===== src/rtl/dp_pkg.sv =====
// Shared constants and FSM encoding for the datapoint buffer.
package dp_pkg;
  localparam int ADDR_WIDTH = 12;
  localparam int FEAT_WIDTH = 16;
  localparam int MAX_FEAT   = 12;
  localparam int WORD_W     = FEAT_WIDTH * MAX_FEAT;

  typedef enum logic [1:0] {
    ST_LOAD,
    ST_FULL,
    ST_READ,
    ST_DONE
  } state_t;
endpackage


===== src/rtl/dp_buffer_if.sv =====
// Word-in / feature-out handshake bundle for dp_buffer.
interface dp_buffer_if #(
  parameter int FEAT_WIDTH = dp_pkg::FEAT_WIDTH,
  parameter int MAX_FEAT   = dp_pkg::MAX_FEAT,
  parameter int ADDR_WIDTH = dp_pkg::ADDR_WIDTH
);
  logic                                in_valid;
  logic                                in_ready;
  logic [MAX_FEAT-1:0][FEAT_WIDTH-1:0] in_data;
  logic                                out_valid;
  logic                                out_ready;
  logic [FEAT_WIDTH-1:0]               out_data;
  logic [ADDR_WIDTH-1:0]               out_dp_idx;
  logic [3:0]                          out_feat_idx;
  logic                                out_last;

  modport master (
    output in_valid, in_data, out_ready,
    input  in_ready, out_valid, out_data, out_dp_idx, out_feat_idx, out_last
  );

  modport slave (
    input  in_valid, in_data, out_ready,
    output in_ready, out_valid, out_data, out_dp_idx, out_feat_idx, out_last
  );
endinterface


===== src/rtl/dp_mem.sv =====
// Datapoint storage: DEPTH words, one synchronous write port, one async read port.
module dp_mem #(
  parameter int DEPTH  = 4,
  parameter int WORD_W = dp_pkg::WORD_W,
  parameter int AW     = 2
) (
  input  logic              CLK,
  input  logic              we,
  input  logic [AW-1:0]     waddr,
  input  logic [WORD_W-1:0] wdata,
  input  logic [AW-1:0]     raddr,
  output logic [WORD_W-1:0] rdata
);
  logic [WORD_W-1:0] mem [DEPTH];

  always_ff @(posedge CLK) begin
    if (we) mem[waddr] <= wdata;
  end

  assign rdata = mem[raddr];
endmodule


===== src/rtl/dp_buffer.sv =====
// Datapoint buffer: loads n packed words, then replays them feature by feature.
// Optional DP_BUFFER_DROPCNT_EN adds a saturating drop_cnt of refused input words.
module dp_buffer #(
  parameter int ADDR_WIDTH = dp_pkg::ADDR_WIDTH,
  parameter int FEAT_WIDTH = dp_pkg::FEAT_WIDTH,
  parameter int MAX_FEAT   = dp_pkg::MAX_FEAT,
  parameter int DEPTH      = 4
) (
  input  logic                  CLK,
  input  logic                  RST,
  input  logic [ADDR_WIDTH-1:0] num_dp,
  input  logic [3:0]            feat,
  input  logic                  start,
  output logic                  busy,
  output logic                  done,
`ifdef DP_BUFFER_DROPCNT_EN
  output logic [7:0]            drop_cnt,
`endif
  dp_buffer_if.slave            bus
);
  import dp_pkg::*;

  localparam int WW  = FEAT_WIDTH * MAX_FEAT;
  localparam int MAW = (DEPTH > 1) ? $clog2(DEPTH) : 1;

  state_t                              state;
  logic                                cfg_vld;
  logic [ADDR_WIDTH-1:0]               n_m1, n_m1_cfg, wr_ptr, nxt_dp;
  logic [3:0]                          f_m1, f_m1_cfg, nxt_feat;
  logic                                wr_fire, rd_fire, rd_start, nxt_last;
  logic [WW-1:0]                       rword;
  logic [MAX_FEAT-1:0][FEAT_WIDTH-1:0] rfeat;

  // Out-of-range counts fall back to the full storage / full word.
  assign n_m1_cfg = (num_dp == '0 || 32'(num_dp) > DEPTH) ? ADDR_WIDTH'(DEPTH - 1)
                                                          : num_dp - ADDR_WIDTH'(1);
  assign f_m1_cfg = (32'(feat) > MAX_FEAT - 1) ? 4'(MAX_FEAT - 1) : feat;

  assign wr_fire  = bus.in_valid && bus.in_ready && (state == ST_LOAD);
  assign rd_fire  = bus.out_valid && bus.out_ready;
  assign rd_start = start && (state == ST_FULL || state == ST_DONE);

  // Next read position; the async read port looks it up so the output
  // registers load the new feature on the same edge that advances.
  always_comb begin
    nxt_dp   = bus.out_dp_idx;
    nxt_feat = bus.out_feat_idx;
    if (rd_start) begin
      nxt_dp   = '0;
      nxt_feat = '0;
    end else if (rd_fire) begin
      if (bus.out_feat_idx == f_m1) begin
        nxt_feat = '0;
        nxt_dp   = bus.out_dp_idx + ADDR_WIDTH'(1);
      end else begin
        nxt_feat = bus.out_feat_idx + 4'd1;
      end
    end
  end

  assign nxt_last = (nxt_dp == n_m1) && (nxt_feat == f_m1);
  assign rfeat    = rword;

  dp_mem #(.DEPTH(DEPTH), .WORD_W(WW), .AW(MAW)) u_mem (
    .CLK   (CLK),
    .we    (wr_fire),
    .waddr (wr_ptr[MAW-1:0]),
    .wdata (bus.in_data),
    .raddr (nxt_dp[MAW-1:0]),
    .rdata (rword)
  );

  always_ff @(posedge CLK) begin
    if (!RST) begin
      state            <= ST_LOAD;
      cfg_vld          <= 1'b0;
      n_m1             <= '0;
      f_m1             <= '0;
      wr_ptr           <= '0;
      bus.in_ready     <= 1'b0;
      bus.out_valid    <= 1'b0;
      bus.out_data     <= '0;
      bus.out_dp_idx   <= '0;
      bus.out_feat_idx <= '0;
      bus.out_last     <= 1'b0;
      busy             <= 1'b1;
      done             <= 1'b0;
    end else begin
      // Dataset shape is captured once per reset.
      if (!cfg_vld) begin
        cfg_vld <= 1'b1;
        n_m1    <= n_m1_cfg;
        f_m1    <= f_m1_cfg;
      end

      case (state)
        ST_LOAD: begin
          bus.in_ready <= 1'b1;
          if (wr_fire) begin
            wr_ptr <= wr_ptr + ADDR_WIDTH'(1);
            if (wr_ptr == n_m1) begin
              state        <= ST_FULL;
              bus.in_ready <= 1'b0;
              busy         <= 1'b0;
            end
          end
        end
        ST_FULL, ST_DONE: begin
          if (start) begin
            state         <= ST_READ;
            bus.out_valid <= 1'b1;
            busy          <= 1'b1;
            done          <= 1'b0;
          end
        end
        ST_READ: begin
          if (rd_fire && bus.out_last) begin
            state         <= ST_DONE;
            bus.out_valid <= 1'b0;
            bus.out_last  <= 1'b0;
            busy          <= 1'b0;
            done          <= 1'b1;
          end
        end
        default: state <= ST_LOAD;
      endcase

      if (rd_start || (rd_fire && !bus.out_last)) begin
        bus.out_data     <= rfeat[nxt_feat];
        bus.out_dp_idx   <= nxt_dp;
        bus.out_feat_idx <= nxt_feat;
        bus.out_last     <= nxt_last;
      end
    end
  end

`ifdef DP_BUFFER_DROPCNT_EN
  always_ff @(posedge CLK) begin
    if (!RST)
      drop_cnt <= '0;
    else if (bus.in_valid && !bus.in_ready && drop_cnt != 8'hFF)
      drop_cnt <= drop_cnt + 8'd1;
  end
`endif
endmodule


===== src/flat_wrapper.sv =====
// flat-port wrapper written by rule: the top's interface ports become plain ports
module dp_buffer_flat import dp_pkg::*;
#(
  parameter int ADDR_WIDTH = dp_pkg::ADDR_WIDTH,
  parameter int FEAT_WIDTH = dp_pkg::FEAT_WIDTH,
  parameter int MAX_FEAT   = dp_pkg::MAX_FEAT,
  parameter int DEPTH      = 4
)
  (CLK, RST, num_dp, feat, start, busy, done, bus_in_valid, bus_in_data, bus_out_ready, bus_in_ready, bus_out_valid, bus_out_data, bus_out_dp_idx, bus_out_feat_idx, bus_out_last);
  dp_buffer_if #(.FEAT_WIDTH(FEAT_WIDTH), .MAX_FEAT(MAX_FEAT), .ADDR_WIDTH(ADDR_WIDTH)) bus_i ();
  input  logic CLK;
  input  logic RST;
  input  logic [ADDR_WIDTH-1:0] num_dp;
  input  logic [3:0] feat;
  input  logic start;
  output logic busy;
  output logic done;
  input wire logic [$bits(bus_i.in_valid)-1:0] bus_in_valid;
  input wire logic [$bits(bus_i.in_data)-1:0] bus_in_data;
  input wire logic [$bits(bus_i.out_ready)-1:0] bus_out_ready;
  output wire logic [$bits(bus_i.in_ready)-1:0] bus_in_ready;
  output wire logic [$bits(bus_i.out_valid)-1:0] bus_out_valid;
  output wire logic [$bits(bus_i.out_data)-1:0] bus_out_data;
  output wire logic [$bits(bus_i.out_dp_idx)-1:0] bus_out_dp_idx;
  output wire logic [$bits(bus_i.out_feat_idx)-1:0] bus_out_feat_idx;
  output wire logic [$bits(bus_i.out_last)-1:0] bus_out_last;
  assign bus_i.in_valid = bus_in_valid;
  assign bus_i.in_data = bus_in_data;
  assign bus_i.out_ready = bus_out_ready;
  assign bus_in_ready = bus_i.in_ready;
  assign bus_out_valid = bus_i.out_valid;
  assign bus_out_data = bus_i.out_data;
  assign bus_out_dp_idx = bus_i.out_dp_idx;
  assign bus_out_feat_idx = bus_i.out_feat_idx;
  assign bus_out_last = bus_i.out_last;
  dp_buffer #(.ADDR_WIDTH(ADDR_WIDTH), .FEAT_WIDTH(FEAT_WIDTH), .MAX_FEAT(MAX_FEAT), .DEPTH(DEPTH)) u_core (.CLK(CLK), .RST(RST), .num_dp(num_dp), .feat(feat), .start(start), .busy(busy), .done(done), .bus(bus_i));
endmodule

===== config.mk =====
export PLATFORM = ihp-sg13g2
export DESIGN_NAME = dp_buffer_flat
export DESIGN_NICKNAME = d
export VERILOG_FILES = /design/src/rtl/dp_pkg.sv /design/src/rtl/dp_buffer_if.sv /design/src/rtl/dp_mem.sv /design/src/rtl/dp_buffer.sv /design/src/flat_wrapper.sv
export SDC_FILE = /design/constraint.sdc
export NUM_CORES = 1
export LEC_CHECK = 0
export BUFFER_PORTS_ARGS = -buffer_cell sg13g2_buf_2
export CAP_MARGIN = 20
export CORE_MARGIN = 20
export CORE_UTILIZATION = 59
export DETAILED_ROUTE_END_ITERATION = 10
export MAX_ROUTING_LAYER = Metal4
export PLACE_DENSITY = 0.84
export SYNTH_ARGS = -nofsm -noshare
export SYNTH_HDL_FRONTEND = slang
export SYNTH_SLANG_ARGS = --single-unit

===== constraint.sdc =====
create_clock -name CLK -period 2.3 [get_ports CLK]
set_input_delay 0.46 -clock CLK [delete_from_list [all_inputs] [get_ports CLK]]
set_output_delay 0.46 -clock CLK [all_outputs]
set_load 0.02 [all_outputs]

Word level (Yosys, flattened, before mapping):

Memory sizes are Yosys's and may differ from the RTL's.
Index checks and enable logic that the tools add are counted.

* register bits: 68
* bits in writable memories: 768
* input bits: 213
* output and inout port bits: 37
* logic and storage cells: 84
* memories: 1

* add/subtract/negate cells: 4
* magnitude comparators: 3
* equality and inequality tests: 11
* multiplexer cells: 31
* reduce and logical (&&, ||, !) cells: 21

Memories
* u_core.u_mem.mem: words 4, bits a word 192, rd ports 1, clocked after memory_dff 0, wr ports 1, line dp_mem.sv:14 `logic [WORD_W-1:0] mem [DEPTH];`

Operators with widths (number)
* 16-bit binary-select mux with 4-bit select: 1
* 12-bit two-way mux: 4
* 12-bit by 1-bit adder with 12-bit output, second input constant: 2
* 12-bit equality test: 2
* 16-bit two-way mux: 1
* 4-bit two-way mux: 4
* 1-bit two-way mux: 13
* 12-bit by 3-bit > comparator with 1-bit output, second input constant: 1
* 12-bit logical NOT: 1
* 12-bit by 1-bit subtractor with 12-bit output, second input constant: 1
* 4-bit equality test: 2
* 2-bit two-way mux: 4
* 1-bit logical AND: 7
* 2-bit inequality test, second input constant: 3
* 2-bit case mux with 3 select lines: 1
* 2-bit nonzero test: 3
* 4-bit by 5-bit < comparator with 1-bit output, second input constant: 1
* 4-bit by 1-bit adder with 4-bit output, second input constant: 1
* 2-bit equality test, second input constant: 2
* 4-bit > comparator, second input constant: 1
* 1-bit case mux with 2 select lines: 2
* 2-bit AND reduction: 2
* 4-bit AND reduction: 1
* 1-bit logical OR: 3
* 7 further kinds: 7

Longest topological paths before layout:

Gate-level depths: netlist of the first run.

* word-level depth: 7
* gate-level depth with buffers: 16
* mapped depth without buffers: 9

Hierarchy:

From an unflattened synthesis of the first run, not the netlist that was laid out.

* cells, all modules: 2527
* area, all modules: 72069.0 µm²

Modules (own cells, without submodules)
* dp_mem: instances 1, cells each 1867, area each 62776.4 µm², sequential area each 37623.4 µm²
* dp_buffer: instances 1, cells each 660, area each 9292.6 µm², sequential area each 2841.4 µm²

Least setup slack after synthesis of the first run:

No wires, ideal clock.

* path kind: input port to flip-flop
* start: input bus_out_ready
* end: register, netlist name u_core.bus.out_data[11]
* arrival time: 1964 ps
* data required time: 2175 ps
* path slack: 211 ps
* cell stages on the path: 14
* buffers on the path: 5
* path through: nand2_2 > buf_8 > or4_1 > buf_8 > or4_1 > buf_4 > and2_2 > buf_8 > buf_16 > mux2_1 > mux2_1 > mux2_1 > a221oi_1 > o21ai_1

* cells in the longest elaborated chain, start to end: 6

Ends and longest elaborated chain
* start: declaration: line flat_wrapper.sv:20 `input wire logic [$bits(bus_i.out_ready)-1:0] bus_out_ready;`
* 1-bit logical AND (*): line dp_buffer.sv:40 `assign rd_fire = bus.out_valid && bus.out_ready;`
* 12-bit two-way mux: line dp_buffer.sv:51 `end else if (rd_fire) begin`
* 12-bit two-way mux: line dp_buffer.sv:48 `if (rd_start) begin`
* memory 4 x 192 bit
* 16-bit binary-select mux with 4-bit select: line dp_buffer.sv:129 `bus.out_data <= rfeat[nxt_feat];`
* 16-bit two-way mux (not written as such): line dp_buffer.sv:129

Mark *: on every way between the ends. The rest lies on a longest branch, timed or not. The select of a mux whose other input is x is not followed.
A chain may end at the register's enable or synchronous reset.

Worst setup path in the final report of the first run:

* start: register, netlist name u_core.bus.out_feat_idx[2]
* end: register, netlist name u_core.bus.out_data[10]

* cells in the longest elaborated chain, start to end: 7

Ends and longest elaborated chain
* 4-bit equality test: line dp_buffer.sv:52 `if (bus.out_feat_idx == f_m1) begin`
* 12-bit two-way mux: line dp_buffer.sv:52
* 12-bit two-way mux: line dp_buffer.sv:51
* 12-bit two-way mux: line dp_buffer.sv:48
* memory 4 x 192 bit
* 16-bit binary-select mux with 4-bit select (*): line dp_buffer.sv:129
* 16-bit two-way mux (not written as such) (*): line dp_buffer.sv:129

Marked as above.

==> results.md, run 1 <==
Synthesis:
- The largest total area in the synthesized netlist belongs to dfrbpq_1.
- A synthesized cell averages 23.9 um2.
- In this run, synthesis produced a sequential element count of 826.
- The top flip-flop cell by instance count after synthesis is dfrbpq_1.
- For this run, the number of Yosys warnings is 1.
- The summed instance area of the synthesized netlist is 0.0717 mm2.
- The sequential-to-total area share from yosys stat is 56.4%.
- After technology mapping, the gate count stands at 2998.
- In the post-synthesis netlist, the biggest area contributors are dfrbpq_1 56%, mux2_1 22%, mux4_1 3.8%.
- The share of the synthesized area in the top cell type is 56.4%.
- In the synthesized netlist, the cells that appear most often are 885 x mux2_1, 826 x dfrbpq_1, 150 x nor2_1, 138 x buf_1, 137 x o21ai_1.
- The most common cell in the synthesized netlist is mux2_1.
- The count of different cell masters after synthesis is 37.

Drt:
- The detailed router finished its first iteration with 1979 violations.
- The total detailed-routing wirelength is 160000 um.
- Dividing the detail-routed via count by the number of cells gives 6.28.
- The number of remaining DRC errors is 0.
- After detailed routing, the average wire length per cell comes to 35.9 um.
- The final route contains 27961 vias.
- The length of the first detailed-routing pass in iterations is 5.
- The count of antenna-violating nets left after detailed routing is 0.

Setup path:
- The critical path is of the register to register type.
- STA puts the critical path data arrival time at 2.52 ns.
- The largest single stage delay on the critical path is 0.47 ns.
- The worst endpoint required time is 2.50 ns.
- In this run the worst path has a maximum fanout of 8.
- The signal on the critical path passes through xor2_1 -> nor4_2 -> buf_2 -> a221oi_1 -> buf_8 -> buf_8 -> buf_16 -> nor3_2 -> a221oi_1 -> buf_2 -> mux2_1 -> a221oi_1 -> o21ai_1.
- The critical path launch point type is a register.
- For this design, the slowest cell found on the critical path is a221oi_1.
- The worst setup path is captured at a register.
- The cell type with the highest occurrence count on the critical path is a221oi_1.

Pwr:
- In this run the static leakage power is 2710 nW.
- In this run the power density over the cells is 503 mW/mm2.
- The overall power is 44.5 mW.
- The worst-case IR drop observed on VDD is 8770 uV.

Global route:
- Summed over all layers, the global routing overflow is 0.
- The largest net degree at the start of global routing is 17.
- The wire length of the first global-routing pass is 229000 um.
- The via count of the first global-routing pass is 28479.
- The number of antenna violations at the first check in global routing is 0.
- Across every metal layer, demand over resource in global routing totals 18.4%.

CTS:
- The level count of the clock H-tree is 4.
- Clock tree synthesis inserted a total of 121 buffers.
- TritonCTS built the clock tree.
- The root buffer cell is buf_16.
- After clock tree synthesis, the clock-pin slew on the worst setup and hold paths is 0.03 ns.
- The maximum buffer depth of the clock tree is 3.
- The latest clock arrival within the worst-skew pair is 0.39 ns.
- The tree built by TritonCTS fans out to 826 sinks.

Floorplanning:
- Pin placement for this block handled 250 I/O pins.
- The initialized floorplan defines 91 standard-cell rows.
- The die height is 389 um.
- The die area is 0.151 mm2.
- Across the placement rows, the number of tap cells is 0.
- The area of the placeable core is 0.120 mm2.
- The initial cell density of the core is 59.8%.
- The width of the chip is 389 um.

Placed design:
- Before CTS, the worst setup slack after placement is -0.305 ns.
- The count of buffers added on input and output ports is 249.
- The HPWL after detailed placement is 124000 um.
- The global placer's final weighted congestion is 0.647.

Timing:
- Timing would allow up to 432 MHz.
- Once routing completed, OpenROAD measured the worst setup slack at -0.0154 ns.
- Setup repair after global routing could not meet its margin everywhere.
- The period utilization is 101%.
- For the pin with the worst max-slew slack, the measured transition is 0.556 ns.
- On the final layout, the worst hold slack is 0.246 ns.
- The final number of max-transition violations is 0.
- The number of max-fanout violations in the final report is 1.
- Setup violations remaining at the end of the flow were counted as 1.
- The minimum period implied by the final worst setup slack is 2.32 ns.
- The worst-case clock skew is 0.0510 ns.
- The final hold violation count is 0.
- Headroom to the max-slew limit came out at 77.8%.

Hold path:
- The tightest min-delay check is of the input pin to register type.

Cells and area:
- The layout-stage area growth over the synthesis result is 23.3%.
- The final layout contains 4656 nets.
- Cells with a size suffix above 1 make up 14.4% of the layout.
- 0 antenna diodes ended up in the layout.

Run status:
- The flow ran to the end, but the final reports show violations.
- The final reports fail on max-fanout violations, negative setup slack.

Job:
- Across the run, the number of max-cap violations was 0.
==> report_power, final <==
| part | total (mW) | switching, mW | internal (mW) |
|---|---|---|---|
| clock network | 12.4 | 4.25 | 8.19 |
| registers | 26.3 | 1.54 | 24.7 |
| logic | 5.77 | 2.33 | 3.44 |
| total | 44.5 | 8.12 | 36.4 |
==> cell usage in the layout, fill, tap and decap left out <==
cell | Yosys | final
and2_2 | 1 | 1
a21oi_1 | 111 | 110
nand3_1 | 32 | 32
a22oi_1 | 18 | 18
and3_1 | 1 | 1
and2_1 | 58 | 58
a21oi_2 | 1 | 2
nor2_2 | 4 | 13
o21ai_1 | 137 | 137
mux4_1 | 72 | 72
buf_1 | 138 | 311
tiehi | 1 | 826
nor3_2 | 1 | 16
or2_1 | 11 | 11
buf_16 | 6 | 144
mux2_1 | 885 | 885
xnor2_1 | 17 | 17
buf_8 | 38 | 56
or3_1 | 5 | 5
nor4_1 | 42 | 40
nor2_1 | 150 | 141
nor4_2 | 3 | 5
buf_4 | 38 | 23
dfrbpq_2 | 0 | 6
a21o_1 | 18 | 17
nand2b_1 | 51 | 51
nor2b_1 | 1 | 1
nor3_1 | 60 | 45
nand4_1 | 18 | 18
nand2_2 | 4 | 7
dfrbpq_1 | 826 | 820
buf_2 | 53 | 366
inv_1 | 15 | 15
and4_1 | 2 | 2
xor2_1 | 25 | 25
or4_1 | 14 | 14
a221oi_1 | 95 | 95
nand2_1 | 46 | 43
a21o_2 | 0 | 1
==> kinds of logic (layout without fill, tap and decap cells) <==
family          after synthesis  in the layout  synth area share [%]
compound gates              380            380                  5.67
xor+xnor                     42             42                 0.850
buf+inv                     288            915                  4.58
flops                       826            826                  56.4
mux                         957            957                  26.2
other cells                   1            826                0.0101
simple gates                504            504                  6.27
==> state kept, by name, indices dropped and copies added (netlist names), 2 cells and up <==
register                 count
u_core.bus.out_data         16
u_core.bus.out_dp_idx       12
u_core.bus.out_feat_idx      4
u_core.f_m1                  4
u_core.n_m1                  2
u_core.state                 2
u_core.u_mem.mem           768
u_core.wr_ptr               12
==> metal layers <==
| metal | track usage [%] | routed length [um] |
|---|---|---|
| Metal3 | 21.7 | 71200 |
| Metal4 | 0.678 | 8190 |
| Metal5 | - | 0 |
| Metal2 | 31.9 | 80300 |
==> critical path, delay by kind of cell (launching register included) <==
kind | cells | cell delay [ns]
compound gates | 4 | 0.77
xor+xnor | 1 | 0.13
buf+inv | 5 | 0.57
flops | 1 | 0.20
mux | 1 | 0.11
simple gates | 2 | 0.35
==> worst paths after layout <==
| check | start | end | slack [ns] | cells after the start |
|---|---|---|---|---|
| max reg2reg | u_core.bus.out_feat_idx[2]$_SDFFE_PN0P_ | u_core.bus.out_data[10]$_SDFFE_PN0P_ | -0.02 | 13 |
| max | u_core.bus.out_feat_idx[2]$_SDFFE_PN0P_ | u_core.bus.out_data[10]$_SDFFE_PN0P_ | -0.02 | 13 |
| min reg2reg | u_core.done$_SDFFE_PN0P_ | u_core.done$_SDFFE_PN0P_ | 0.31 | 2 |
| min | num_dp[0] | u_core.n_m1[0]$_SDFFE_PN0N_ | 0.25 | 2 |
==> layout make-up <==
class,count,area [um2]
Inverter,15,81.6
Clock buffer,130,5900
Fill cell,4487,31400
Multi-Input combinational cell,1883,28200
Timing Repair Buffer,770,7870
Tie cell,826,5990
Sequential cell,826,40500
==> stage by stage <==
| step | cells | TNS [ns] | utilization (%) | area, um2 |
|---|---|---|---|---|
| after floorplan | 3823 | 0 | - | 77700 |
| after global placement | 4277 | -2.45 | 68.0 | 81500 |
| after detailed placement | 4278 | -2.89 | 68.0 | 81500 |
| after CTS | 4409 | 0 | 72.9 | 87400 |
| after global routing | 4450 | -1.42 | 73.8 | 88500 |
| final | 4450 | -0.0154 | 73.8 | 88500 |
==> repair_timing <==
item,in CTS,in global routing
resized for setup,1,116
hold buffers,0,0
setup endpoints to repair,1,14
setup buffers,1,45
pin swaps,3,60
No activity file was read; power rests on OpenSTA's default activity.
==> run 2: changes to the inputs <==
--- a/config.mk
+++ b/config.mk
@@ -5,9 +5,9 @@
 export SDC_FILE = /design/constraint.sdc
 export NUM_CORES = 1
 export LEC_CHECK = 0
-export BUFFER_PORTS_ARGS = -buffer_cell sg13g2_buf_2
+export BUFFER_PORTS_ARGS = -buffer_cell sg13g2_buf_1
 export CAP_MARGIN = 20
-export CORE_MARGIN = 20
+export CORE_MARGIN = 24
 export CORE_UTILIZATION = 59
 export DETAILED_ROUTE_END_ITERATION = 10
 export MAX_ROUTING_LAYER = Metal4
==> run 2 against run 1 <==
  * The flow still finishes with violations (max-fanout violations, negative setup slack)
  * Sequential share of layout area grew 0.43 points
  * Combinational power down 2%
  * Design area decreased by 0.92%
  * Maximum frequency down 0.89%
  * Sequential power is essentially flat
  * Die area up 4.2%
  * Worst setup slack got worse by 0.021 ns
  * Count of clock-buffer cells in the layout stayed put
  * Sequential cell count unchanged
  * Wire length decreased by 1.9%
  * Total power down 0.46%
  * Register-to-register slack hardly changed
  * Critical endpoint is now u_core.bus.out_data[2]$_SDFFE_PN0P_
  * Largest power group unchanged
==> results.md, run 2 (synthesis gave the netlist of run 1 again) <==
Setup path:
- Together, buffers and inverters on the worst path number 6.
- Walking the worst path, the cells encountered are buf_1 -> nand2_2 -> buf_1 -> nor4_2 -> buf_1 -> a221oi_1 -> buf_2 -> nor2_2 -> buf_16 -> mux2_1 -> a21oi_1 -> o21ai_1 -> a221oi_1 -> buf_4 -> o21ai_1.
- Of all nets on the critical path, the largest fanout is 8.
- The critical path's largest stage delay is 0.30 ns.
- For this design, the slowest cell found on the critical path is a221oi_1.
- The cell type with the highest occurrence count on the critical path is buf_1.
- Data on the critical path is required at its endpoint by 2.53 ns.
- The worst setup path is captured at a register.
- The family with the most delay on the worst path is buffers and inverters.
- The worst setup path is launched from an input pin.
- The critical path is of the input pin to register type.
- The signal arrival time at the worst endpoint is 2.57 ns.

Cells and area:
- The final design instance area without fill is 0.0877 mm2.
- The net count of the finished layout is 4647.
- The register with the most flip-flops in the layout has 768 of them.
- In the final layout, the multi-input gates occupy 0.0280 mm2.
- The filler cells instantiated in the layout total 4622.
- Ranked by flip-flop count, first place goes to u_core.u_mem.mem.
- In the final layout, the registers with the most flip-flops are u_core.u_mem.mem x768, u_core.bus.out_data x16.
- In the final layout, the share of cells above drive strength 1 is 7.77%.
- The storage element area is 0.0405 mm2.
- The post-route core utilization is 73.1%.
- The number of cells in the finished layout apart from fillers is 4445.
- Relative to the synthesized area, the layout overhead comes to 22.2%.
- The library cell used most frequently in the layout, excluding fill and tap cells, is mux2_1.
- Leaving out fill and tap cells, the most frequent cells in the layout are 885 x mux2_1, 826 x tiehi, 821 x dfrbpq_1.

CTS:
- The latest clock arrival within the worst-skew pair is 0.35 ns.
- The clock passes through at most 3 buffers.
- The level count of the clock H-tree is 4.
- The tree is rooted in a buf_16.
- The cts-stage hold buffer count is 0.
- TritonCTS built the clock tree.
- The number of buffers added by the clock tree synthesis step is 121.
- Clock-pin slew was measured on the worst setup and hold paths at 0.02 ns.
- The number of clock sinks is 826.

Global route:
- The via count of the first global-routing pass is 28653.
- The first global-routing pass estimated 229000 um of wire.
- The overall routing resource usage is 17.3%.
- The number of antenna violations at the first check in global routing is 4.
- The largest net degree at the start of global routing is 17.
- The residual overflow from global routing is 0.

Floorplanning:
- The number of tap cells inserted is 0.
- The area of the placeable core is 0.120 mm2.
- The floorplan step defined a die boundary enclosing 0.157 mm2.
- The initial cell density of the core is 59.8%.
- The width of the chip is 397 um.
- In this run the vertical extent of the chip is 397 um.
- The number of cell rows is 91.
- The total I/O pin count is 250.

Pwr:
- The worst ir drop on vdd is 10500 uV.
- Power comes to 44.3 mW.
- The leakage dissipation is 2720 nW.
- The power density normalized to cell area is 505 mW/mm2.

Drt:
- In this run the remaining antenna-violating nets after routing total 0.
- The Metal2 wire length is 79400 um.
- The Metal4 layer wire length in the routed design is 7810 um.
- The final layout contains routed wiring with a total length of 157000 um.
- The detailed-routed wire length on Metal3 is 69400 um.
- For this run, design rule violations remaining after detail routing come to 0.
- The routed via count divided by cell count is 6.19.
- The length of the first detailed-routing pass in iterations is 6.
- After detailed routing, the average wire length per cell comes to 35.2 um.
- The final route contains 27521 vias.
- For this block, the initial DRC count from the detailed router was 1932.

Timing:
- The minimum period implied by the final worst setup slack is 2.34 ns.
- Setup repair after global routing could not meet its margin everywhere.
- The actual transition at the worst max-transition pin is 0.559 ns.
- Across all setup checks in the final design, the least slack found is -0.0361 ns.
- The maximum clock frequency is 428 MHz.
- The total negative slack is -0.0373 ns.
- The number of max-fanout violations in the final report is 1.
- The final number of max-transition violations came to 0.
- The period utilization is 102%.
- The worst slack on hold paths is 0.314 ns.
- In this run the tightest slew margin relative to its limit is 77.7%.
- On the final layout, the worst clock skew is 0.00930 ns.
- The final hold violation count is 0.
- The number of endpoints failing setup at the final stage is 2.

Hold path:
- The path type of the worst min-delay path is register to register.

Run status:
- The run finished, with violations left.
- The checks that failed: max-fanout violations, negative setup slack.

Placed design:
- At the end of routability-driven placement, the weighted congestion stood at 0.720.
- The placed instance count is 4287.
- The HPWL after detailed placement is 123000 um.
- The post-place setup slack is -0.332 ns.
- The instance area at placement is 0.0815 mm2.
- Buffers placed on the I/O ports in this run total 249.

Job:
- The number of max-cap violations is 0.
==> run 2: cell count changes in the layout (fill, tap and decap cells not counted), moves of 4 or more <==
| cell | before | now |
|---|---|---|
| buf_2 | 366 | 102 |
| nor2_1 | 141 | 150 |
| nor3_1 | 45 | 59 |
| buf_4 | 23 | 29 |
| buf_1 | 311 | 566 |
| antennanp | 0 | 4 |
| nor3_2 | 16 | 2 |
| nor2_2 | 13 | 4 |
==> run 2: final timing paths <==
path	from	end	slack (ns)	depth (start not counted)
setup reg to reg	u_core.bus.out_valid$_SDFFE_PN0P_	u_core.bus.out_data[2]$_SDFFE_PN0P_	-0.02	14
setup / recovery	bus_out_ready	u_core.bus.out_data[2]$_SDFFE_PN0P_	-0.04	15
hold / removal	u_core.u_mem.mem[3][21]$_DFFE_PP_	u_core.u_mem.mem[3][21]$_DFFE_PP_	0.31	1
hold reg to reg	u_core.u_mem.mem[3][21]$_DFFE_PP_	u_core.u_mem.mem[3][21]$_DFFE_PP_	0.31	1
==> run 2: worst reg2reg max path, stage delays in order (launching register included) <==
cell and delay [ns]:
dfrbpq_2 0.22, nand2_2 0.07, buf_1 0.08, nor4_2 0.20, buf_1 0.13, a221oi_1 0.08
buf_2 0.14, nor2_2 0.13, buf_16 0.12, mux2_1 0.17, a21oi_1 0.15, o21ai_1 0.15
a221oi_1 0.30, buf_4 0.21, o21ai_1 0.06
==> run 2: per-layer routing <==
metal	part of all wire [%]	GRT usage, %
Metal4	5.0	0.798
Metal5	0	-
Metal2	51	30.3
Metal3	44	20.2
==> run 2: final cells by class <==
type	instances	share of cell area, %
Antenna cell	4	0.0248
Tie cell	826	6.84
Timing Repair Buffer	761	8.22
Multi-Input combinational cell	1883	31.9
Inverter	15	0.0931
Clock buffer	130	6.73
Sequential cell	826	46.2
==> run 2: what timing repair did <==
item,in CTS,in global routing
setup endpoints to repair,2,13
endpoints found under the hold margin,0,0
setup buffers,2,22
resized for setup,1,15
pin swaps,2,19
==> run 2: report_power, final <==
part	total, mW	internal, mW	switching [mW]
clock network	12.4	8.19	4.21
registers	26.2	24.7	1.49
logic	5.65	3.37	2.28
total	44.3	36.3	7.98
==> run 3: changes to the inputs <==
--- a/config.mk
+++ b/config.mk
@@ -7,8 +7,10 @@
 export LEC_CHECK = 0
 export BUFFER_PORTS_ARGS = -buffer_cell sg13g2_buf_1
 export CAP_MARGIN = 20
+export CORE_ASPECT_RATIO = 0.8
 export CORE_MARGIN = 24
 export CORE_UTILIZATION = 59
+export CTS_BUF_LIST = sg13g2_buf_8 sg13g2_buf_16
 export DETAILED_ROUTE_END_ITERATION = 10
 export MAX_ROUTING_LAYER = Metal4
 export PLACE_DENSITY = 0.84
==> run 3 against run 2 <==
  * The run still ends with max-fanout violations, negative setup slack unresolved
  * Non-clock buffer count fell by 13
  * Maximum frequency fell by 3.9%
  * Die area rose by 0.13%
  * Final cell count fell by 0.36%
  * Sequential share of layout area rose by 0.091 points
  * Design area fell by 0.19%
==> results.md, run 3 (synthesis gave the netlist of run 1 again) <==
Pwr:
- The overall power is 44.1 mW.
- Dividing total power by cell area gives a power density of 505 mW/mm2.
- The analysis attributes to cell leakage a power of 2670 nW.
- The worst ir drop on vdd is 11900 uV.

Setup path:
- Data on the critical path is required at its endpoint by 2.53 ns.
- The critical path is of the register to register type.
- Data arrives at the worst endpoint at 2.67 ns.
- STA classifies the critical path startpoint as a register.
- The peak fanout along the critical path is 8.
- The endpoint class of the critical path is a register.

Placed design:
- The global placer's final weighted congestion is 0.607.
- The count of buffers added on input and output ports is 249.
- The HPWL after detailed placement is 118000 um.

Job:
- Across the run, the number of max-cap violations was 0.

Timing:
- The number of max-fanout violations in the final report is 1.
- Headroom to the max-slew limit came out at 77.4%.
- The final critical path takes up 106% of the cycle.
- The routed design could run at a clock period as short as 2.43 ns.
- Between clock sinks in the finished design, the worst skew comes to 0.0107 ns.
- The actual transition at the worst max-transition pin is 0.566 ns.
- The number of endpoints failing setup at the final stage is 4.
- The final worst slack is -0.132 ns.
- The final hold violation count is 0.
- Setup repair after global routing could not meet its margin everywhere.
- The total negative slack is -0.423 ns.
- The final number of max-transition violations is 0.
- The maximum clock frequency is 411 MHz.

Global route:
- The number of antenna violations at the first check in global routing came to 1.
- Global routing consumed, over all layers together, 17.0% of the routing resources.
- Entering global routing, the biggest net connects 17 pins.
- The residual overflow from global routing is 0.
- The via count of the first global-routing pass came to 28565.
- The first global-routing pass estimated 224000 um of wire.

CTS:
- The TritonCTS clock tree is done.
- The tree is rooted in a buf_16.
- The maximum buffer depth of the clock tree is 3.
- The clock drives 826 sinks.
- Clock-pin slew was measured on the worst setup and hold paths at 0.03 ns.
- In this run the number of H-tree levels came out at 4.
- The number of clock buffers added by TritonCTS is 121.
- The clock reaches the later pin of the worst-skew pair after 0.36 ns.

Drt:
- For this block, the via count after detailed routing is 27088.
- For this run, the detailed router's first-pass iteration total came to 5.
- The number of DRC violations after detailed-routing iteration 0 is 1617.
- The count of antenna-violating nets left after detailed routing is 0.
- Dividing the detail-routed wire length by the instance count gives 34.3 um.
- The routed via count divided by cell count is 6.12.
- The total detailed-routing wirelength is 152000 um.
- After detailed routing, the number of remaining DRC violations is 0.

Cells and area:
- The top register by number of flip-flops is u_core.u_mem.mem.
- The share of post-route cells with drive strength above 1 is 8.33%.
- In the layout the commonest cells are 885 x mux2_1, 826 x tiehi, 820 x dfrbpq_1.
- The layout-stage area growth over the synthesis result is 22.0%.
- Leaving out fill and tap cells, the most frequent cell in the layout is mux2_1.
- The largest registers in the layout are u_core.u_mem.mem x768, u_core.bus.out_data x16.
- The number of flip-flops in the largest register is 768.
- Counting the fill cells in the layout gives 4699.
- In the final design database the tool counted 4634 nets.

Floorplanning:
- The initial utilization of the core area, before any placement, comes to 60.1%.
- Tap insertion was completed with 0 tapcells.
- The floorplan has 81 rows.
- The total area inside the core boundary comes to 0.119 mm2.
- The total I/O pin count is 250.
- In this run the vertical extent of the chip is 360 um.
- The floorplan step set the die width to 438 um.
- The die area is 0.158 mm2.

Run status:
- The checks that failed: max-fanout violations, negative setup slack.
- The run finished, with violations left.

Hold path:
- The path type of the worst min-delay path is input pin to register.
==> run 3: cell count changes in the layout (fill, tap and decap cells not counted), moves of 4 or more <==
cell / change
buf_4: +5
nor3_2: +7
a21oi_2: +5
buf_1: -22
buf_2: +7
nor3_1: -7
a21oi_1: -5
buf_8: +4
buf_16: -7
==> run 3: critical path: stages (launching register included) <==
cell	delay (ns)
dfrbpq_2	0.21
xor2_1	0.12
or4_1	0.28
o21ai_1	0.18
nand2_2	0.13
buf_8	0.11
buf_4	0.08
buf_8	0.08
buf_2	0.08
nor3_2	0.06
a221oi_1	0.05
mux2_1	0.15
a221oi_1	0.49
buf_2	0.20
o21ai_1	0.06
==> run 3: layout make-up <==
type	instances	area (um2)	share of cell area [%]
Tie cell	826	5990	6.85
Timing Repair Buffer	748	6960	7.95
Antenna cell	1	5.44	0.00622
Inverter	15	81.6	0.0933
Clock buffer	130	5900	6.74
Multi-Input combinational cell	1883	28100	32.1
Sequential cell	826	40500	46.3
==> run 3: routing by layer <==
| layer | part of all wire [%] | track usage (%) | vias up | wire length (um) |
|---|---|---|---|---|
| Metal1 | - | - | 13710 | - |
| Metal2 | 53 | 30.4 | 12640 | 80000 |
| Metal3 | 43 | 19.4 | 738 | 66000 |
| Metal4 | 4.0 | 0.475 | 0 | 6070 |
| Metal5 | 0 | - | - | 0 |
==> run 3: path summary, 6_finish.rpt <==
| kind | from | end | slack [ns] | cells past startpoint |
|---|---|---|---|---|
| hold reg to reg | u_core.busy$_SDFFE_PN1P_ | u_core.busy$_SDFFE_PN1P_ | 0.31 | 1 |
| hold / removal | num_dp[0] | u_core.n_m1[0]$_SDFFE_PN0N_ | 0.29 | 2 |
| setup reg to reg | u_core.f_m1[0]$_SDFFE_PN0N_ | u_core.bus.out_data[7]$_SDFFE_PN0P_ | -0.13 | 14 |
| setup / recovery | u_core.f_m1[0]$_SDFFE_PN0N_ | u_core.bus.out_data[7]$_SDFFE_PN0P_ | -0.13 | 14 |
==> run 3: repair_timing <==
action,in CTS,in global routing
hold buffers,0,0
pin swaps,17,19
endpoints found under the setup margin,8,15
gates resized for setup,22,30
setup buffers,18,14
==> run 3: power by group <==
group,switching [mW],internal (mW),total [mW]
registers,1.50,24.7,26.2
clock network,4.22,8.19,12.4
logic,2.13,3.37,5.51
total,7.85,36.3,44.1
==> run 3: stage by stage <==
| step | util [%] | cells | cell area (um2) | worst slack [ns] | hold slack [ns] |
|---|---|---|---|---|---|
| after global routing | 73.3 | 4429 | 87500 | -0.238 | 0.226 |
| after detailed placement | 67.9 | 4268 | 81100 | -0.515 | 0.298 |
| after floorplan | - | 3823 | 77700 | 0.211 | 0.279 |
| after CTS | 73.1 | 4414 | 87200 | -0.0503 | 0.219 |
| final | 73.3 | 4429 | 87500 | -0.132 | 0.293 |
| after global placement | 67.9 | 4267 | 81100 | -0.534 | 0.293 |
